`src/rtl/ddram_pkg.sv`:
```
// Shared DDR3 arbiter client definitions: bus widths, burst reader state encoding
// and the burst-length helper used by every read client.
package ddram_pkg;

  localparam int DDR_AW  = 29;
  localparam int DDR_DW  = 64;
  localparam int DDR_BCW = 8;

  typedef enum logic [1:0] {
    BR_IDLE,
    BR_ISSUE,
    BR_WAIT_DATA
  } br_state_t;

  function automatic logic [DDR_BCW-1:0] burst_len(input logic [15:0] remain,
                                                   input int max_burst);
    if (int'(remain) < max_burst) return remain[DDR_BCW-1:0];
    else return DDR_BCW'(max_burst);
  endfunction

endpackage

```
`src/rtl/sync_fifo_fwft.sv`:
```
// Single-clock first-word-fall-through FIFO shared by the DDR read clients.
// Push while full and pop while empty are ignored.
module sync_fifo_fwft #(
  parameter int WIDTH = 64,
  parameter int DEPTH = 32
) (
  input  logic                       clk,
  input  logic                       reset,
  input  logic                       push,
  input  logic [WIDTH-1:0]           push_data,
  input  logic                       pop,
  output logic [WIDTH-1:0]           pop_data,
  output logic [$clog2(DEPTH+1)-1:0] count,
  output logic                       empty,
  output logic                       full
);

  localparam int AW = (DEPTH > 1) ? $clog2(DEPTH) : 1;
  localparam int CW = $clog2(DEPTH + 1);

  logic [WIDTH-1:0] mem [DEPTH];
  logic [AW-1:0]    wr_ptr;
  logic [AW-1:0]    rd_ptr;
  logic             do_push;
  logic             do_pop;

  assign empty    = (count == '0);
  assign full     = (count == CW'(DEPTH));
  assign do_push  = push && !full;
  assign do_pop   = pop && !empty;
  assign pop_data = mem[rd_ptr];

  // Storage has no reset; only the pointers and count define the contents.
  always_ff @(posedge clk) begin
    if (do_push) mem[wr_ptr] <= push_data;
  end

  always_ff @(posedge clk) begin
    if (reset) begin
      wr_ptr <= '0;
      rd_ptr <= '0;
      count  <= '0;
    end else begin
      if (do_push) wr_ptr <= (wr_ptr == AW'(DEPTH - 1)) ? '0 : wr_ptr + AW'(1);
      if (do_pop)  rd_ptr <= (rd_ptr == AW'(DEPTH - 1)) ? '0 : rd_ptr + AW'(1);
      case ({do_push, do_pop})
        2'b10:   count <= count + CW'(1);
        2'b01:   count <= count - CW'(1);
        default: count <= count;
      endcase
    end
  end

endmodule

```
`src/rtl/ddram_burst_reader.sv`:
```
// Per-requestor DDR3 read front-end: splits a linear read into bursts, paces them
// on FIFO room and streams words out. Optional counters: DDRAM_BURST_READER_STATS_EN.
module ddram_burst_reader
  import ddram_pkg::*;
#(
  parameter int MAX_BURST  = 16,
  parameter int FIFO_DEPTH = 32
) (
  input  logic               clk,
  input  logic               reset,
  input  logic               cmd_valid,
  output logic               cmd_ready,
  input  logic [DDR_AW-1:0]  cmd_addr,
  input  logic [15:0]        cmd_len,
  output logic [DDR_DW-1:0]  out_data,
  output logic               out_valid,
  input  logic               out_ready,
  output logic               busy,
  output logic               done,
  output logic               err,
  output logic [DDR_AW-1:0]  rd_addr,
  output logic [DDR_BCW-1:0] rd_burstcnt,
  output logic               rd_req,
  input  logic               rd_ack,
  input  logic [DDR_DW-1:0]  rd_data,
  input  logic               rd_data_valid
`ifdef DDRAM_BURST_READER_STATS_EN
  ,
  output logic [31:0]        stat_bursts,
  output logic [31:0]        stat_words,
  output logic [31:0]        stat_wait_cycles,
  output logic [31:0]        stat_stall_cycles
`endif
);

  localparam int CW = $clog2(FIFO_DEPTH + 1);

  br_state_t          state;
  br_state_t          next_state;
  logic [DDR_AW-1:0]  cur_addr;
  logic [15:0]        remain;
  logic [DDR_BCW-1:0] wcnt;
  logic [DDR_BCW-1:0] blen;
  logic [DDR_BCW:0]   wnext;
  logic [15:0]        new_remain;
  logic [DDR_AW-1:0]  new_addr;
  logic [CW-1:0]      fifo_count;
  logic               fifo_empty;
  logic               fifo_full;
  logic               room_ok;
  logic               ack_ok;
  logic               push;
  logic               last_word;
  logic               bad_data;
  logic               done_next;

  // Only one burst is ever outstanding, so room checked here cannot shrink before
  // the data returns; a word arriving together with the grant belongs to the burst.
  always_comb begin
    blen       = burst_len(remain, MAX_BURST);
    room_ok    = (FIFO_DEPTH - int'(fifo_count)) >= int'(blen);
    ack_ok     = (state == BR_ISSUE) && room_ok && rd_ack;
    push       = rd_data_valid && ((state == BR_WAIT_DATA) || ack_ok);
    bad_data   = rd_data_valid && !push;
    wnext      = (state == BR_WAIT_DATA) ? ({1'b0, wcnt} + (DDR_BCW+1)'(1))
                                         : (DDR_BCW+1)'(1);
    last_word  = push && (wnext == {1'b0, blen});
    new_remain = remain - 16'(blen);
    new_addr   = cur_addr + DDR_AW'(blen);
  end

  always_comb begin
    next_state = state;
    done_next  = 1'b0;
    cmd_ready  = 1'b0;
    rd_req     = 1'b0;
    case (state)
      BR_IDLE: begin
        cmd_ready = 1'b1;
        if (cmd_valid) begin
          if (cmd_len == 16'd0) done_next  = 1'b1;
          else                  next_state = BR_ISSUE;
        end
      end
      BR_ISSUE: begin
        rd_req = room_ok;
        if (ack_ok) next_state = BR_WAIT_DATA;
      end
      BR_WAIT_DATA: next_state = BR_WAIT_DATA;
      default:      next_state = BR_IDLE;
    endcase
    if (last_word) begin
      done_next  = (new_remain == 16'd0);
      next_state = (new_remain == 16'd0) ? BR_IDLE : BR_ISSUE;
    end
  end

  // rd_addr/rd_burstcnt load only when a burst is set up, so they hold steady
  // through the grant and the whole data return.
  always_ff @(posedge clk) begin
    if (reset) begin
      state       <= BR_IDLE;
      cur_addr    <= '0;
      remain      <= '0;
      wcnt        <= '0;
      rd_addr     <= '0;
      rd_burstcnt <= '0;
      done        <= 1'b0;
      err         <= 1'b0;
    end else begin
      state <= next_state;
      done  <= done_next;
      if (bad_data) err <= 1'b1;
      if (state == BR_IDLE && cmd_valid) begin
        cur_addr    <= cmd_addr;
        remain      <= cmd_len;
        rd_addr     <= cmd_addr;
        rd_burstcnt <= burst_len(cmd_len, MAX_BURST);
      end else if (last_word) begin
        cur_addr    <= new_addr;
        remain      <= new_remain;
        rd_addr     <= new_addr;
        rd_burstcnt <= burst_len(new_remain, MAX_BURST);
        wcnt        <= '0;
      end else if (push) begin
        wcnt <= wnext[DDR_BCW-1:0];
      end else if (ack_ok) begin
        wcnt <= '0;
      end
    end
  end

  sync_fifo_fwft #(
    .WIDTH (DDR_DW),
    .DEPTH (FIFO_DEPTH)
  ) u_fifo (
    .clk       (clk),
    .reset     (reset),
    .push      (push && !fifo_full),
    .push_data (rd_data),
    .pop       (out_ready),
    .pop_data  (out_data),
    .count     (fifo_count),
    .empty     (fifo_empty),
    .full      (fifo_full)
  );

  assign out_valid = !fifo_empty;
  assign busy      = (state != BR_IDLE) || out_valid;

`ifdef DDRAM_BURST_READER_STATS_EN
  // Saturating counters; they stick at all-ones rather than wrapping.
  always_ff @(posedge clk) begin
    if (reset) begin
      stat_bursts       <= '0;
      stat_words        <= '0;
      stat_wait_cycles  <= '0;
      stat_stall_cycles <= '0;
    end else begin
      if (ack_ok && stat_bursts != '1)
        stat_bursts <= stat_bursts + 32'd1;
      if (push && stat_words != '1)
        stat_words <= stat_words + 32'd1;
      if (rd_req && !rd_ack && stat_wait_cycles != '1)
        stat_wait_cycles <= stat_wait_cycles + 32'd1;
      if (state == BR_ISSUE && !rd_req && stat_stall_cycles != '1)
        stat_stall_cycles <= stat_stall_cycles + 32'd1;
    end
  end
`endif

endmodule

```
`config.mk`:
```
export PLATFORM = ihp-sg13g2
export DESIGN_NAME = ddram_burst_reader
export DESIGN_NICKNAME = d
export VERILOG_FILES = /design/src/rtl/ddram_pkg.sv /design/src/rtl/sync_fifo_fwft.sv /design/src/rtl/ddram_burst_reader.sv
export SDC_FILE = /design/constraint.sdc
export NUM_CORES = 2
export LEC_CHECK = 0
export ABC_AREA = 1
export BUFFER_PORTS_ARGS = -buffer_cell sg13g2_buf_2
export CAP_MARGIN = 20
export CORE_UTILIZATION = 35
export DETAILED_ROUTE_END_ITERATION = 16
export PLACE_DENSITY = 0.55
export SYNTH_ARGS = -nofsm -noshare
export SYNTH_HDL_FRONTEND = slang
export SYNTH_SLANG_ARGS = --single-unit
```
`constraint.sdc`:
```
create_clock -name clk -period 3.75 [get_ports clk]
set_input_delay 0.5625 -clock clk [delete_from_list [all_inputs] [get_ports clk]]
set_output_delay 0.5625 -clock clk [all_outputs]
set_load 0.01 [all_outputs]
```
==> flow_metrics.tcl <==
set metrics [dict create \
    dpl.hpwl_mm 370.4 \
    setup_ws_ns 0.3852 \
    clock.fmax_mhz 297.2 \
    clock_sinks 2131 \
    crit_type "register to output port" \
    core_um2 528500 \
    dp.cells 14420 \
    power.net_switching_w 0.01341 \
    crit_buf_inv 9 \
    avgSynthCellArea_um2 16.22 \
    setup_viol 0 \
    fin_crit_ns 3.365 \
    numCtsBuffers 340 \
    syn_area_um2 185900 \
    crit_path_start_kind "register" \
    switching_share_pct 21.12 \
    slowest_delay_ns 0.22 \
    ys_ff_latch 2131 \
    grt_pass1_vias 88010 \
    ys_seq_area_share_pct 56.17 \
    wl_metal2_mm 239.0 \
    endpoint_kind "output port" \
    slew_viol_final 0 \
    antenna_found_initial 14 \
    chipWidth_um 763.7 \
    fin_tns_setup_ns 0 \
    routed-wl-metal3_mm 231.6 \
    drv_fanout 0 \
    power_frac_comb_pct 13.4 \
    initial_core_util_pct 35.17 \
    boundaryPins 222 \
    utilization_pct 42.51 \
    cap_viol_max_count 0 \
    p_per_area_nw_per_um2 282.5 \
    max-vdd-ir-drop_mv 11.68 \
    die_height_um 763.7 \
    yosys.area.top_type "dfrbpq_1" \
    critPathTopFamily "buffers and inverters" \
    wire_per_inst_um 32.63 \
    power_leakage_nw 20090 \
    rsz0062_at_grt "no" \
    crit_arrival_ns 2.80 \
    seq_power_share_pct 50.6 \
    synthTopCellsByCount "o21ai_1, nand2_1, dfrbpq_1, a21oi_1, buf_1" \
    fin_cells 14820 \
    hold_path.class "input port to register" \
    io_buffer_count 218 \
    ant_nets 0 \
    num_rows 192 \
    synth_cell_type_count 36 \
    synth_ff_type "dfrbpq_1" \
    hold_viol_final 0 \
    area_delta_synth_final_pct 20.87 \
    skew_ns 0.01949 \
    grt_max_degree 9 \
    vias_per_cell 5.909 \
    critPathSlowestCell "buf_1" \
    nets 14870 \
    synthTopCellsByArea "dfrbpq_1, o21ai_1, nand2_1, a21oi_1, a21o_1" \
    clockPowerShare_pct 36.0 \
    path_clk_slew_ns 0.02 \
    tapCellCount 0 \
    max-slew-margin-rel_pct 71.59 \
    metal4_length_mm 12.65 \
    period_share_pct 89.73 \
    path_max_fanout 8 \
    ys_warn_count 1 \
    required_ns 3.19 \
    crit_path_frequent_cell "buf_1" \
    dp_slack_ns 0.5018 \
    cts_tree "done" \
    yosysMostFrequentCell "o21ai_1" \
    wirelength_mm 483.4 \
    drive_gt1_share_pct 6.359 \
    dr.pass1.iters 5 \
    crit_chain "buf_8 > buf_2 > buf_1 > buf_1 > buf_1 > buf_1 > buf_1 > buf_1 > a21o_1 > a21oi_1 > o21ai_1 > nand3_1 > and2_1 > a22oi_1 > buf_2" \
    max-clock-path-buffers 4 \
    syn-instance-count 11460 \
    routed-via-count 87540 \
    die_area_um2 583300 \
    drt-initial-drc-count 4423 \
    grt_util_all_layers_pct 10.26 \
    p_int_w 0.05004 \
    synth_top_area_share_pct 56.17 \
    overflow 0 \
    clock_latency_ns 0.46 \
    root_buffer "buf_16" \
    worst_pin_slew_ns 0.7124 \
    status "complete, no violations" \
    grt_pass1_wl_mm 694.4 \
    drc_errors 0 \
    h-tree-depth 6 \
    place_congestion 0.4839 \
]
==> layout make-up <==
class                      instances  area (um2)
antenna                            2       10.89
inverter                         418        2319
tie                             2134       15490
fill                           32220      303800
timing repair buffer            2038       16550
clock inverter                     3       19.96
clock buffer                     393       17830
sequential                      2131      104400
multi-input combinational       7696       68030
==> kinds of logic after synthesis <==
| group | synth area share, % |
|---|---|
| buffers and inverters | 7.220 |
| xor gates and xnor gates | 0.1640 |
| muxes | 0.01953 |
| and+or+nand+nor | 12.50 |
| AOI/OAI and AO/OA | 23.92 |
| other | 0.007810 |
| DFF | 56.17 |
==> flip-flops by register name (all words and copies together) (netlist names), named ones only <==
signal and count:
u_fifo.mem 2048, cur_addr 29, remain 16, wcnt 8
u_fifo.count 6, rd_burstcnt 5, u_fifo.rd_ptr 5, u_fifo.wr_ptr 5
state 2, done 1, err 1
==> cell usage in the layout (no fill, tap or decap), types with 10 or more instances in the layout <==
cell      instances
a21o_1          525
a21oi_1        1187
a221oi_1         54
a22oi_1         156
and2_1           92
buf_1          1544
buf_16          394
buf_2           406
buf_4            48
buf_8            39
dfrbpq_1       2130
inv_1           401
inv_2            17
nand2_1        2417
nand2_2          10
nand2b_1         86
nand3_1         256
nor2_1           93
nor2_2           12
nor3_1           45
o21ai_1        2700
tiehi          2131
xnor2_1          17
==> metrics by stage <==
stage                     total power [W]  cell area [um2]  hold slack [ns]
after floorplan                   0.03745           201300           0.2572
after global placement            0.04092           206800           0.2766
after detailed placement          0.04093           206800           0.2807
after CTS                         0.06358           224600          0.07559
after global routing              0.06546           224600          0.06093
final                             0.06347           224600           0.2750
==> metal layers <==
metal,vias up,track usage [%],share of wire (%)
Metal1,45090,-,-
Metal4,20,0.1331,2.6
Metal5,-,0,0.029
Metal2,40890,23.15,49
Metal3,1534,18.09,48
==> path summary, 6_finish.rpt <==
path | from | end | slack, ns | cells past startpoint
worst max-delay path | register | out_data[17] | 0.39 | 15
worst min-delay path | reset | cur_addr[23] | 0.28 | 2
worst max register to register | remain[5] | u_fifo.mem[19][31] | 0.49 | 18
worst min register to register | u_fifo.mem[4][10] | u_fifo.mem[4][10] | 0.29 | 2
==> power groups by stage <==
| stage | Sequential, W | Combinational, W | Clock [W] |
|---|---|---|---|
| 2_1_floorplan | 0.0322 | 0.00522 | 0 |
| 3_3_place_gp | 0.0324 | 0.00856 | 0 |
| 3_5_place_dp | 0.0324 | 0.00857 | 0 |
| 4_1_cts | 0.0321 | 0.00862 | 0.0229 |
| 5_1_grt | 0.0322 | 0.00960 | 0.0237 |
| 6_report | 0.0321 | 0.00852 | 0.0228 |
==> timing repair <==
item / CTS / global route
pin swaps: 0 / 1
setup buffers: 0 / 0
hold buffers: 0 / 0
gates resized for setup: 2 / 2
setup endpoints to repair: 7 / 4
(Power assumes the default switching activity.)
